**src/rtl/trng_key_arbiter.sv**
```systemverilog
// TRNG key prefetch buffer with round-robin key grant to N_REQ requesters.
// Optional build macro TRNG_ARB_DEDUP_EN drops a TRNG key equal to the last pushed one.
module trng_key_arbiter #(
  parameter int N_REQ      = 4,
  parameter int N_BITS_KEY = 32,
  parameter int FIFO_DEPTH = 4
) (
  input  logic                          clk,
  input  logic                          rst_n,
  input  logic                          arb_en_i,
  output logic                          trng_enable_o,
  input  logic                          trng_key_ready_i,
  input  logic [N_BITS_KEY-1:0]         trng_key_i,
  output logic                          trng_ack_read_o,
  input  logic                          trng_intr_i,
  input  logic                          clear_i,
  input  logic [N_REQ-1:0]              req_i,
  output logic [N_REQ-1:0]              gnt_o,
  output logic [N_BITS_KEY-1:0]         key_o,
  output logic                          fault_o,
  output logic [$clog2(FIFO_DEPTH):0]   level_o
);

  localparam int AW = $clog2(FIFO_DEPTH);
  localparam int LW = AW + 1;
  localparam int IW = (N_REQ > 1) ? $clog2(N_REQ) : 1;

  localparam logic [2:0] S_IDLE     = 3'd0;
  localparam logic [2:0] S_FILL     = 3'd1;
  localparam logic [2:0] S_ACK      = 3'd2;
  localparam logic [2:0] S_WAIT_LOW = 3'd3;
  localparam logic [2:0] S_FAULT    = 3'd4;

  logic [2:0]            state_q, state_d;
  logic [N_BITS_KEY-1:0] mem_q [FIFO_DEPTH];
  logic [AW-1:0]         wr_ptr_q, wr_ptr_d;
  logic [AW-1:0]         rd_ptr_q, rd_ptr_d;
  logic [LW-1:0]         count_q, count_d;
  logic [IW-1:0]         rr_q, rr_d;

  logic                  full;
  logic                  intr_hit;
  logic                  take_key;
  logic                  push;
  logic                  pop;
  logic                  found;
  logic [IW-1:0]         gnt_idx;
  logic [IW-1:0]         cand;

  assign full     = (count_q == LW'(FIFO_DEPTH));
  assign intr_hit = trng_intr_i && (state_q != S_FAULT);

  always_comb begin
    state_d  = state_q;
    take_key = 1'b0;
    if (intr_hit) begin
      state_d = S_FAULT;
    end else begin
      case (state_q)
        S_IDLE:     if (arb_en_i && !full) state_d = S_FILL;
        S_FILL: begin
          if (!arb_en_i || full) begin
            state_d = S_IDLE;
          end else if (trng_key_ready_i) begin
            state_d  = S_ACK;
            take_key = 1'b1;
          end
        end
        S_ACK:      state_d = S_WAIT_LOW;
        // Ready must drop before the next key is accepted, so a held key is never taken twice.
        S_WAIT_LOW: if (!trng_key_ready_i) state_d = (arb_en_i && !full) ? S_FILL : S_IDLE;
        S_FAULT:    if (clear_i && !trng_intr_i) state_d = S_IDLE;
        default:    state_d = S_IDLE;
      endcase
    end
  end

`ifdef TRNG_ARB_DEDUP_EN
  logic [N_BITS_KEY-1:0] last_key_q;

  assign push = take_key && (trng_key_i != last_key_q);

  always_ff @(posedge clk or negedge rst_n) begin
    if (!rst_n) begin
      last_key_q <= '0;
    end else if (intr_hit) begin
      last_key_q <= '0;
    end else if (push) begin
      last_key_q <= trng_key_i;
    end
  end
`else
  assign push = take_key;
`endif

  // Round-robin search starting one past the last granted requester.
  always_comb begin
    found   = 1'b0;
    gnt_idx = rr_q;
    cand    = '0;
    for (int unsigned i = 0; i < N_REQ; i++) begin
      cand = IW'((32'(rr_q) + 32'd1 + i) % N_REQ);
      if (!found && req_i[cand]) begin
        found   = 1'b1;
        gnt_idx = cand;
      end
    end
  end

  assign pop = found && (count_q != '0) && (state_q != S_FAULT);

  always_comb begin
    gnt_o = '0;
    key_o = '0;
    if (pop) begin
      gnt_o[gnt_idx] = 1'b1;
      key_o          = mem_q[rd_ptr_q];
    end
  end

  always_comb begin
    rr_d     = pop ? gnt_idx : rr_q;
    wr_ptr_d = wr_ptr_q;
    rd_ptr_d = rd_ptr_q;
    count_d  = count_q;
    if (intr_hit) begin
      wr_ptr_d = '0;
      rd_ptr_d = '0;
      count_d  = '0;
    end else begin
      if (push) wr_ptr_d = wr_ptr_q + AW'(1);
      if (pop)  rd_ptr_d = rd_ptr_q + AW'(1);
      case ({push, pop})
        2'b10:   count_d = count_q + LW'(1);
        2'b01:   count_d = count_q - LW'(1);
        default: count_d = count_q;
      endcase
    end
  end

  always_ff @(posedge clk or negedge rst_n) begin
    if (!rst_n) begin
      state_q  <= S_IDLE;
      wr_ptr_q <= '0;
      rd_ptr_q <= '0;
      count_q  <= '0;
      rr_q     <= IW'(N_REQ - 1);
    end else begin
      state_q  <= state_d;
      wr_ptr_q <= wr_ptr_d;
      rd_ptr_q <= rd_ptr_d;
      count_q  <= count_d;
      rr_q     <= rr_d;
    end
  end

  always_ff @(posedge clk) begin
    if (push && !intr_hit) mem_q[wr_ptr_q] <= trng_key_i;
  end

  assign trng_enable_o   = (state_q == S_FILL) || (state_q == S_ACK) || (state_q == S_WAIT_LOW);
  assign trng_ack_read_o = (state_q == S_ACK);
  assign fault_o         = (state_q == S_FAULT);
  assign level_o         = count_q;

endmodule

```
**config.mk**
```make
export PLATFORM = asap7
export DESIGN_NAME = trng_key_arbiter
export DESIGN_NICKNAME = d
export VERILOG_FILES = /design/src/rtl/trng_key_arbiter.sv
export SDC_FILE = /design/constraint.sdc
export NUM_CORES = 1
export LEC_CHECK = 0
export BUFFER_PORTS_ARGS = -buffer_cell BUFx2_ASAP7_75t_R
export CAP_MARGIN = 10
export CORE_MARGIN = 1
export CORE_UTILIZATION = 59
export CORNER = TC
export DETAILED_ROUTE_END_ITERATION = 10
export GPL_TIMING_DRIVEN = 0
export PLACE_DENSITY = 0.86
export SYNTH_ARGS = -nofsm -noshare
export SYNTH_HDL_FRONTEND = slang
export SYNTH_SLANG_ARGS = --single-unit
export TNS_END_PERCENT = 5
```
**constraint.sdc**
```tcl
# times in ps, capacitances in fF
create_clock -name clk -period 370 [get_ports clk]
set_input_delay 74 -clock clk [delete_from_list [all_inputs] [get_ports clk]]
set_output_delay 74 -clock clk [all_outputs]
set_load 5 [all_outputs]
```
## After elaboration in Yosys (flattened, before gate mapping)

Memories as Yosys holds them, arrays and structs flattened.
Cells that the tools add are included.

| word-level totals | value |
|---|---|
| bits in registers | 12 |
| latch bits | 0 |
| bits in writable memories | 128 |
| bits in read-only memories | 0 |
| input bits | 42 |
| output and inout bits | 42 |
| logic and storage cells | 98 |
| memories | 1 |

Memories:

| memory | words | width | read ports | clocked after memory_dff | write ports | line | RTL |
|---|---|---|---|---|---|---|---|
| mem_q | 4 | 32 | 1 | 0 | 1 | 35 | `logic [N_BITS_KEY-1:0] mem_q [FIFO_DEPTH];` |

| cells by class | value |
|---|---|
| add/subtract/negate cells | 8 |
| multiply operators | 0 |
| div/mod/pow operators | 0 |
| order comparisons | 6 |
| equality and inequality tests | 12 |
| shifts and indexed selects | 0 |
| mux-type cells | 40 |
| bitwise logic cells | 0 |
| reductions and logical operators | 26 |

Operators by type and width:

| cell | number |
|---|---|
| 32-bit two-way mux | 1 |
| 3-bit two-way mux | 7 |
| 1-bit two-way mux | 16 |
| 2-bit two-way mux | 8 |
| 2-bit by 3-bit less-than comparator with 1-bit output, second input constant | 5 |
| 3-bit one-hot mux with 5 select lines | 1 |
| 1-bit logical AND | 10 |
| 3-bit != test, second input constant | 3 |
| 2-bit by 1-bit adder with 2-bit output, second input constant | 4 |
| 1-bit binary-select mux with 2-bit select | 4 |
| 1-bit logical NOT | 7 |
| 3-bit by 2-bit == test with 1-bit output, second input constant | 2 |
| 3-bit == test, second input constant | 2 |
| 3-bit one-hot mux with 2 select lines | 1 |
| 3-bit nonzero test | 2 |
| 2-bit adder, second input constant | 2 |
| 4-bit two-way mux | 1 |
| 4-bit != test, second input constant | 1 |
| 4-bit AND reduction | 1 |
| 2-bit nonzero test | 2 |
| 3-bit by 1-bit adder with 3-bit output, second input constant | 1 |
| 3-bit by 1-bit == test with 1-bit output, second input constant | 1 |
| 3-bit logical NOT | 1 |
| 1-bit logical OR | 3 |
| 6 further kinds | 6 |

## Depth between registers and ports, before layout

Gate-level depths: netlist of the first run.

| depth | value |
|---|---|
| depth after elaboration | 18 |
| gate-level depth with buffers | 8 |
| gate-level depth less buffers | 5 |

## Worst setup path after synthesis of the first run

No wires, ideal clock.

| timing path | value |
|---|---|
| path kind | input -> output |
| start | input req_i[0] |
| end | output gnt_o[0] |
| data arrival time | 241.6 ps |
| required time | 296.0 ps |
| path slack | 54.4 ps |
| stages | 5 |
| buffers on the path | 0 |
| path through | OR4x1 -> OA21x2 -> NAND2x1 -> NOR3x1 -> AND2x2 |

| on the way | value |
|---|---|
| longest elaborated chain between the ends | 17 |
| elaborated cells between the ends (all ways) | 30 |
| those cells by class | order compare: 2; mux: 19; reduce/logical: 9 |

Ends and longest elaborated chain:

| element | line | RTL |
|---|---|---|
| from (decl) | 17 | `input logic [N_REQ-1:0] req_i,` |
| 1-bit binary-select mux with 2-bit select | 103 | `if (!found && req_i[cand]) begin` |
| 1-bit two-way mux (implied by the code) | 103 |  |
| 1-bit two-way mux | 103 |  |
| 1-bit logical NOT | 103 |  |
| 1-bit logical AND | 103 |  |
| 1-bit two-way mux | 103 |  |
| 1-bit logical NOT | 103 |  |
| 1-bit logical AND | 103 |  |
| 1-bit two-way mux | 103 |  |
| 1-bit logical NOT | 103 |  |
| 1-bit logical AND | 103 |  |
| 2-bit two-way mux | 103 |  |
| 2-bit by 3-bit less-than comparator with 1-bit output (implied by the code) or 2-bit by 1-bit >= comparator with 1-bit output (tied branches) | 116 | `gnt_o[gnt_idx] = 1'b1;` |
| 1-bit logical AND (implied by the code) | 116 |  |
| 1-bit two-way mux (implied by the code) | 116 |  |
| 1-bit demux with 2-bit select | 116 |  |
| 4-bit two-way mux (*) | 115 | `if (pop) begin` |
| to (decl) | 18 | `output logic [N_REQ-1:0] gnt_o,` |

Mark *: on every way between the ends. The rest lies on a longest branch, timed or not. The select of a mux whose other input is x is not followed.

## Worst setup path in the final report of the first run

| timing path | value |
|---|---|
| start | register state_q[2] |
| end | output gnt_o[1] |

| on the way | value |
|---|---|
| longest elaborated chain between the ends | 3 |

Ends and longest elaborated chain:

| element | line | RTL |
|---|---|---|
| from (decl) | 34 | `logic [2:0] state_q, state_d;` |
| from (signal assigned) | 149 | `state_q <= state_d;` |
| 3-bit != test | 110 | `assign pop = found && (count_q != '0) && (state_q != S_FAULT);` |
| 1-bit logical AND | 110 |  |
| 4-bit two-way mux | 115 |  |

Every way passes these cells.

==> impl_metrics.ini, run 1 <==
[synthesis]
synthCells = 767
synth_area_sq_um = 98.01
ys_ff_latch = 140
syn_avg_cell_area_sq_um = 0.1278
synth_area_leaders = DFFHQNx1 38%, NAND2x1 9.4%, AO21x1 9.2%
ys_seq_area_share_pct = 42.73
yosysTopAreaCell = DFFHQNx1
synth_top_area_share_pct = 38.08
ys_types = 29
yosysWarnings = 1

[global_route]
grt_max_degree = 17
overflow = 0
grt_pass1_wl_mm = 3.155
grt_pass1_vias = 6541
grt_usage_pct = 11.02

[worst_setup_path]
timing.rr.end = mem_q[1][5]
path_max_fanout = 10
crit_path_end_kind = output pin
crit_arrival_ps = 309
startpoint = state_q[2]
ff2ff_setup_slack_ps = 33
startpoint_type = flip-flop
critPathKind = flip-flop to output pin
required_ps = 296
r2r_start = level_o[0]
reg2reg_depth = 9
crit_end = gnt_o[1]

[clocking]
cts.sinks = 140
cts_tree = done
cts_buffers = 17
clock_latency_ps = 84
root_buffer = BUFx4
cts_max_path_buffers = 2
clk_pin_slew_ps = 15
htree_levels = 4

[floorplan]
die-area_sq_um = 221.7
initial_core_util_pct = 60.09
die_w_um = 14.89
ios = 84
coreArea_sq_um = 163.1
rows = 47
die_h_um = 14.89

[detailed_routing]
ant_nets = 0
vias = 7086
drt-total-wl_mm = 2.013
drc = 0
wl_per_cell_um = 2.007
drt_iter0_markers = 132
vias_per_cell = 7.065
dr.pass1.iters = 4

[placed_design]
portBuffers = 83
dp_hpwl_mm = 1.366
pre_cts_ws_ps = -5.941
dpl.cell_count = 955
place_congestion = 0.5486

[run_status]
status = complete, but fails checks
failed_checks = negative setup slack

[pwr]
peakVddDrop_v = 0.004644
power_density_nw_per_um2 = 14260
p_leak_nw = 121.4

[run]
cap_violations = 0

[sta]
period_share_pct = 103.5
finalMaxSlewViolations = 0
hold_violations = 0
slew_headroom_pct = 78.54
period_needed_ps = 382.8
final.setup_skew_ps = 6.549
timing.fmax_mhz = 2612
fin_ws_ps = -12.79
setup_violations = 34
rsz0062_at_grt = yes
worst_pin_slew_ps = 68.66

[finish]
layoutNonFillerInstCount = 1003
fin_util_pct = 72.23
drive_above_1_share_pct = 37.40
regArea_sq_um = 41.87
final_net_count = 938
antennaDiodeCount = 0
area_delta_synth_final_pct = 20.20
nFillCells = 822
multiInputGateArea_sq_um = 47.17

[worst_hold_path]
hp-class = input port to async pin
-- metrics by stage --
stage                     hold WS (ps)  instance area [sq um]  total power, mW  setup TNS [ps]
after global routing             4.474                  117.8            1.715          -750.4
final                            8.020                  117.8            1.679          -351.1
after floorplan                  47.33                  98.49           0.9894               0
after CTS                        7.205                  117.6            1.668          -418.6
after detailed placement         64.99                  107.3            1.108          -109.7
after global placement           65.09                  107.3            1.103          -83.19
-- cell usage after synthesis --
cell type / number
AND2x2: 6
AND3x1: 5
AND4x1: 7
AND5x1: 1
AND5x2: 1
AO21x1: 103
AO221x1: 1
AOI21x1: 2
BUFx12f: 2
BUFx2: 34
BUFx3: 6
BUFx5: 3
BUFx6f: 12
DFFASRHQNx1: 12
DFFHQNx1: 128
INVx1: 78
NAND2x1: 105
NAND3x1: 1
NOR2x1: 100
NOR3x1: 1
OA211x2: 69
OA21x2: 69
OAI21x1: 9
OR2x2: 2
OR3x1: 3
OR4x1: 3
OR5x1: 1
TIEHIx1: 1
XNOR2x2: 2
-- power breakdown --
group	switching (mW)	total (mW)	internal, mW	leakage, nW
combinational	0.341	0.710	0.370	84.2
clock	0.173	0.464	0.291	7.91
sequential	0.0222	0.505	0.482	29.3
total	0.536	1.68	1.14	121
-- routing by layer --
metal	wire [um]	part of all wire [%]	vias up	global-route usage (%)
M7	0	0	-	0
M6	0	0	0	0
M5	66	3.3	2	3.302
M4	186	9.2	70	2.909
M3	1003	50	421	22.62
M2	757	38	3808	24.72
M1	-	-	2785	-
-- critical path, stage by stage, from the launching register on --
cell and delay (ps):
DFFASRHQNx1 60, BUFx6f 27, OA21x2 30, NAND2x2 26, NOR3x1 27, AND2x2 25
BUFx2 26
-- registers in the layout, summed over array words and instances (netlist names) --
signal / flops
rd_ptr_q: 2
state_q: 3
wr_ptr_q: 2
level_o: 3
rr_q: 2
mem_q: 128
-- worst min path at each step --
stage / from / depth (start not counted) / slack [ps] / end
floorplan: rst_n / 0 / 47 / rr_q[0]
global placement: mem_q[3][12] / 2 / 65 / mem_q[3][12]
detailed placement: mem_q[3][14] / 2 / 65 / mem_q[3][14]
CTS: rst_n / 2 / 7 / wr_ptr_q[0]
global route: rst_n / 2 / 4 / wr_ptr_q[0]
finish: rst_n / 2 / 8 / state_q[0]
-- layout by cell type (no fill, tap or decap), types with 3 or more instances in the layout --
cell,n
BUFx10,19
DFFASRHQNx1,12
AO21x1,103
OA211x2,69
NAND2x1,103
OA21x2,69
BUFx4f,12
OAI21x1,9
NOR2x1,100
TIEHIx1,12
DFFHQNx1,128
AND3x1,5
BUFx5,3
OR3x1,3
BUFx2,67
OR4x1,3
AND2x2,6
BUFx12f,6
BUFx6f,44
AND4x1,7
BUFx3,33
INVx1,77
-- logic make-up (layout without fill, tap and decap cells) --
family / Yosys count / in the layout / synth area share (%)
buf+inv: 135 / 266 / 9.223
compound gates: 253 / 253 / 26.05
other cells: 1 / 12 / 0.04463
xor+xnor: 2 / 2 / 0.3273
flops: 140 / 140 / 42.73
simple gates: 236 / 236 / 21.63
-- area by class of cell --
type	count	area share, %
plain buffers	57	5.854
tie cells	12	0.4455
repair buffers	99	8.193
multi-input cells	491	40.04
well taps	94	2.327
flip-flops and latches	140	35.54
clock inverters	2	0.1238
clock buffers	30	4.567
inverters	78	2.908
-- what timing repair did --
item,CTS,global route
pin swaps,3,3
cloned,3,0
endpoints found under the setup margin,36,36
gates resized for setup,132,5
hold buffers,1,0
setup buffers,10,2
endpoints found under the hold margin,12,0
(Power assumes the default switching activity.)
==> run 2: changes to the inputs <==
--- a/config.mk
+++ b/config.mk
@@ -5,6 +5,7 @@
 export SDC_FILE = /design/constraint.sdc
 export NUM_CORES = 1
 export LEC_CHECK = 0
+export ABC_AREA = 1
 export BUFFER_PORTS_ARGS = -buffer_cell BUFx2_ASAP7_75t_R
 export CAP_MARGIN = 10
 export CORE_MARGIN = 1
@@ -12,7 +13,7 @@
 export CORNER = TC
 export DETAILED_ROUTE_END_ITERATION = 10
 export GPL_TIMING_DRIVEN = 0
-export PLACE_DENSITY = 0.86
+export PLACE_DENSITY = 0.85
 export SYNTH_ARGS = -nofsm -noshare
 export SYNTH_HDL_FRONTEND = slang
 export SYNTH_SLANG_ARGS = --single-unit
==> impl_metrics.ini, run 2 <==
[worst_setup_path]
reg2reg_depth = 8
ff2ff_setup_slack_ps = 33
path_max_fanout = 6
crit_path_end_kind = output pin
critPathKind = flip-flop to output pin
required_ps = 296
startpoint_type = flip-flop
crit_arrival_ps = 387

[finish]
top_register = mem_q
area_delta_synth_final_pct = 17.35
drive_above_1_share_pct = 38.06
final_area_sq_um = 122.0
largest_reg_flops = 128
antennaDiodeCount = 0
fin_util_pct = 71.15
layout_commonest_cell = NOR2x1
final_net_count = 967
layout_common_cells = 149 x NOR2x1, 128 x DFFHQNx1, 84 x AO21x2

[detailed_routing]
dr.pass1.iters = 4
drc = 0
ant_nets = 0
wl_per_cell_um = 2.048
drt-total-wl_mm = 2.118
drt_iter0_markers = 112
vias_per_cell = 7.152
vias = 7395

[placed_design]
place_area_sq_um = 113.3
dp_hpwl_mm = 1.446
place_congestion = 0.5657
portBuffers = 83
pre_cts_ws_ps = -32.21

[pwr]
comb_power_share_pct = 49.0
seq_power_share_pct = 28.8
netSwitchingFraction_pct = 37.36
clkPwrFrac_pct = 22.2
peakVddDrop_v = 0.006059
power_density_nw_per_um2 = 18850
cellInternalPower_mw = 1.440
p_leak_nw = 116.9
p_switching_mw = 0.8590

[floorplan]
die-area_sq_um = 233.3
initial_core_util_pct = 60.63
ios = 84
die_w_um = 15.27
rows = 48
die_h_um = 15.27
coreArea_sq_um = 171.5

[sta]
final.setup_skew_ps = 5.463
timing.fmax_mhz = 2170
period_share_pct = 124.6
hold_violations = 0
rsz0062_at_grt = yes
slew_headroom_pct = 72.43
worst_pin_slew_ps = 88.24
period_needed_ps = 460.9
finalMaxSlewViolations = 0
tns_ps = -2791
setup_violations = 36
fin_ws_ps = -90.93

[synthesis]
synth_common_cells = 149 x NOR2x1, 128 x DFFHQNx1, 84 x AO21x2
yosysTopAreaCell = DFFHQNx1
syn_avg_cell_area_sq_um = 0.1308
ys_seq_area_share_pct = 40.28
synth_area_leaders = DFFHQNx1 36%, NOR2x1 13%, AO21x2 8.2%
yosysMostFrequentCell = NOR2x1
ys.flop_type = DFFHQNx1
synth_top_area_share_pct = 35.90
synth_area_sq_um = 104.0
ys_types = 29
synthCells = 795
synth-async-reset-ratio_pct = 8.571
ys_ff_latch = 140
yosysWarnings = 1

[clocking]
cts.sinks = 140
htree_levels = 4
clock_latency_ps = 85
cts_max_path_buffers = 2
cts_buffers = 17
clk_pin_slew_ps = 16
root_buffer = BUFx4
cts_tree = done

[global_route]
grt_usage_pct = 11.36
grt_max_degree = 17
grt_pass1_wl_mm = 3.307
overflow = 0
grt_pass1_vias = 6706

[run_status]
failed_checks = negative setup slack
status = complete, but fails checks

[run]
cap_violations = 0

[worst_hold_path]
hp-class = input port to async pin
==> run 2: what timing repair did <==
action	4_1_cts	5_1_grt
pin swaps	11	9
endpoints found under the hold margin	12	0
gates resized for setup	46	1
hold buffers	1	0
endpoints found under the setup margin	36	36
setup buffers	9	6
gates cloned	1	0
==> run 2: kinds of logic (layout without fill, tap and decap cells) <==
family,count (synthesis),count (layout),share of synthesized area (%)
compound gates,288,288,28.39
other cells,1,12,0.04208
xor+xnor,1,1,0.1543
flops,140,140,40.28
buf+inv,117,249,9.341
simple gates,248,248,21.80
==> run 2: final cells by class <==
type / instances / area [sq um]
plain buffers: 56 / 7.363
well taps: 96 / 2.799
clock inverters: 8 / 0.7290
repair buffers: 100 / 8.106
clock buffers: 24 / 5.409
fillers: 870 / 49.47
inverters: 61 / 2.741
tie cells: 12 / 0.5249
flip-flops and latches: 140 / 41.87
multi-input cells: 537 / 52.44
==> run 2: power groups by stage <==
stage | clock (mW) | sequential (mW) | combinational (mW)
6_report | 0.511 | 0.662 | 1.13
5_1_grt | 0.526 | 0.667 | 1.17
4_1_cts | 0.511 | 0.662 | 1.11
3_5_place_dp | 0 | 0.675 | 1.04
3_3_place_gp | 0 | 0.675 | 1.03
2_1_floorplan | 0 | 0.670 | 0.862
==> run 2: path summary, 6_finish.rpt <==
path | from | to
hold / removal | rst_n | level_o[0]
hold reg to reg | level_o[1] | level_o[1]
setup reg to reg | state_q[1] | mem_q[0][6]
min in group clk | trng_intr_i | state_q[2]
setup / recovery | rr_q[0] | gnt_o[1]
max in group asynchronous | rst_n | rr_q[1]
==> run 2: through the flow <==
step	hold slack, ps	std cells	power (mW)
finish	5.856	1034	2.299
detailed placement	65.15	985	1.711
global route	3.314	1034	2.361
floorplan	47.33	806	1.532
CTS	5.760	1028	2.281
global placement	64.62	985	1.705
==> run 2: worst max-delay path, cell delays in order (launching register included) <==
cell	delay, ps
DFFASRHQNx1	61
BUFx6f	27
BUFx12f	21
NAND2x2	12
OAI21x1	15
NOR2x1	18
NOR2x1	20
NOR2x1	18
NAND2x1	12
AOI21x1	18
NOR2x1	24
INVx2	15
NOR2x1	13
BUFx3	25
==> run 2: metal layers <==
| metal | track usage [%] | wire, um |
|---|---|---|
| M7 | 0 | 0 |
| M6 | 0 | 1 |
| M5 | 3.896 | 72 |
| M4 | 2.834 | 252 |
| M3 | 21.78 | 999 |
| M2 | 27.18 | 792 |
==> run 3: changes to the inputs <==
--- a/config.mk
+++ b/config.mk
@@ -13,7 +13,8 @@
 export CORNER = TC
 export DETAILED_ROUTE_END_ITERATION = 10
 export GPL_TIMING_DRIVEN = 0
-export PLACE_DENSITY = 0.85
+export PLACE_DENSITY = 0.9
+export SKIP_LAST_GASP = 1
 export SYNTH_ARGS = -nofsm -noshare
 export SYNTH_HDL_FRONTEND = slang
 export SYNTH_SLANG_ARGS = --single-unit
==> impl_metrics.ini, run 3 (same netlist as run 2, synthesis figures left out) <==
[run_status]
status = complete, but fails checks
failed_checks = negative setup slack

[sta]
setup_violations = 36
slew_headroom_pct = 71.70
timing.fmax_mhz = 2187
fin_ws_ps = -87.28
period_share_pct = 123.6
hold_violations = 0
whs_ps = 9.793
final.setup_skew_ps = 4.374
rsz0062_at_grt = yes
worst_pin_slew_ps = 90.57
period_needed_ps = 457.3
finalMaxSlewViolations = 0

[floorplan]
coreArea_sq_um = 171.5
die_h_um = 15.27
rows = 48
die-area_sq_um = 233.3
ios = 84
die_w_um = 15.27
initial_core_util_pct = 60.63

[detailed_routing]
vias = 7317
vias_per_cell = 7.063
drc = 0
drt_iter0_markers = 169
wl_per_cell_um = 2.053
ant_nets = 0
drt-total-wl_mm = 2.127
dr.pass1.iters = 4

[placed_design]
portBuffers = 83
dp_hpwl_mm = 1.476
place_congestion = 0.5555
dpl.cell_count = 985
place_area_sq_um = 113.3

[worst_setup_path]
crit_arrival_ps = 383
path_max_fanout = 5
critPathKind = flip-flop to output pin
required_ps = 296
startpoint_type = flip-flop
crit_path_end_kind = output pin

[clocking]
cts_buffers = 17
root_buffer = BUFx4
cts_tree = done
htree_levels = 4
clk_pin_slew_ps = 15
cts_max_path_buffers = 2
clock_latency_ps = 82
cts.sinks = 140

[finish]
drive_above_1_share_pct = 38.62
layout_commonest_cell = NOR2x1
largest_reg_flops = 128
final_net_count = 969
top_register = mem_q
layout_common_cells = 149 x NOR2x1, 128 x DFFHQNx1, 103 x BUFx2
fin_util_pct = 71.14
area_delta_synth_final_pct = 17.34
final_area_sq_um = 122.0
multiInputGateArea_sq_um = 52.68
antennaDiodeCount = 0
layoutNonFillerInstCount = 1036
regArea_sq_um = 41.87
nFillCells = 874

[global_route]
grt_max_degree = 17
grt_pass1_wl_mm = 3.361
overflow = 0
grt_usage_pct = 11.43
grt_pass1_vias = 7050

[run]
cap_violations = 0

[pwr]
peakVddDrop_v = 0.005586
p_leak_nw = 116.0
power_density_nw_per_um2 = 18770

[worst_hold_path]
hp-class = input port to async pin
[run 3: cell count changes in the layout (fill, tap and decap cells not counted), sizes merged]
cell / previous run / this run
BUF: 180 / 186
INV: 69 / 65
[run 3: area by class of cell]
class | count | share of cell area [%]
tie | 12 | 0.4303
multi-input combinational | 537 | 43.19
inverter | 61 | 2.271
clock buffer | 28 | 4.781
clock inverter | 4 | 0.2749
sequential | 140 | 34.33
buffer | 56 | 5.917
timing repair buffer | 102 | 6.514
tap | 96 | 2.295
[run 3: timing repair]
| action | CTS | global route |
|---|---|---|
| cloned | 1 | 0 |
| resized for setup | 14 | 7 |
| hold buffers | 1 | 0 |
| pin swaps | 11 | 12 |
| setup buffers | 10 | 7 |
| hold endpoints to repair | 10 | 0 |
| setup endpoints to repair | 36 | 36 |
[run 3: worst max-delay path, cell delays in order, from the launching register on]
cell and delay [ps]:
DFFASRHQNx1 60, BUFx6f 28, BUFx12f 21, NAND2x2 10, OAI21x1 17, NOR2x1 20, NOR2x1 20, NOR2x1 19
NAND2x1 12, AOI21x1 17, NOR2x1 23, INVx2 15, NOR2x1 11, BUFx3 25
[run 3: layer usage]
layer / track usage [%] / wire length (um)
M7: 0 / 0
M6: 0 / 0
M5: 3.610 / 85
M4: 3.263 / 213
M3: 23.54 / 1048
M2: 25.21 / 779
[run 3: final timing paths]
kind,start,endpoint,slack [ps],cells after the start
min reg2reg,level_o[1],level_o[1],66,1
min,rst_n,state_q[1],10,2
max,rr_q[0],gnt_o[1],-87,13
max reg2reg,state_q[1],mem_q[1][10],37,8
min in group clk,trng_key_i[14],mem_q[3][14],12,2
max in group asynchronous,rst_n,rr_q[0],316,2
[run 3: power by group]
group	internal, mW	leakage (nW)	switching [mW]
sequential	0.592	29.6	0.0709
combinational	0.514	77.4	0.600
clock	0.330	9.10	0.181
[run 3: per-stage QoR]
step           setup slack (ps)  setup TNS [ps]  power (mW)
2_1_floorplan             11.39               0       1.532
3_5_place_dp             -26.72          -770.5       1.711
3_3_place_gp             -26.57          -757.8       1.702
5_1_grt                  -105.1           -3314       2.354
6_report                 -87.28           -2796       2.289
4_1_cts                  -82.84           -2687       2.259
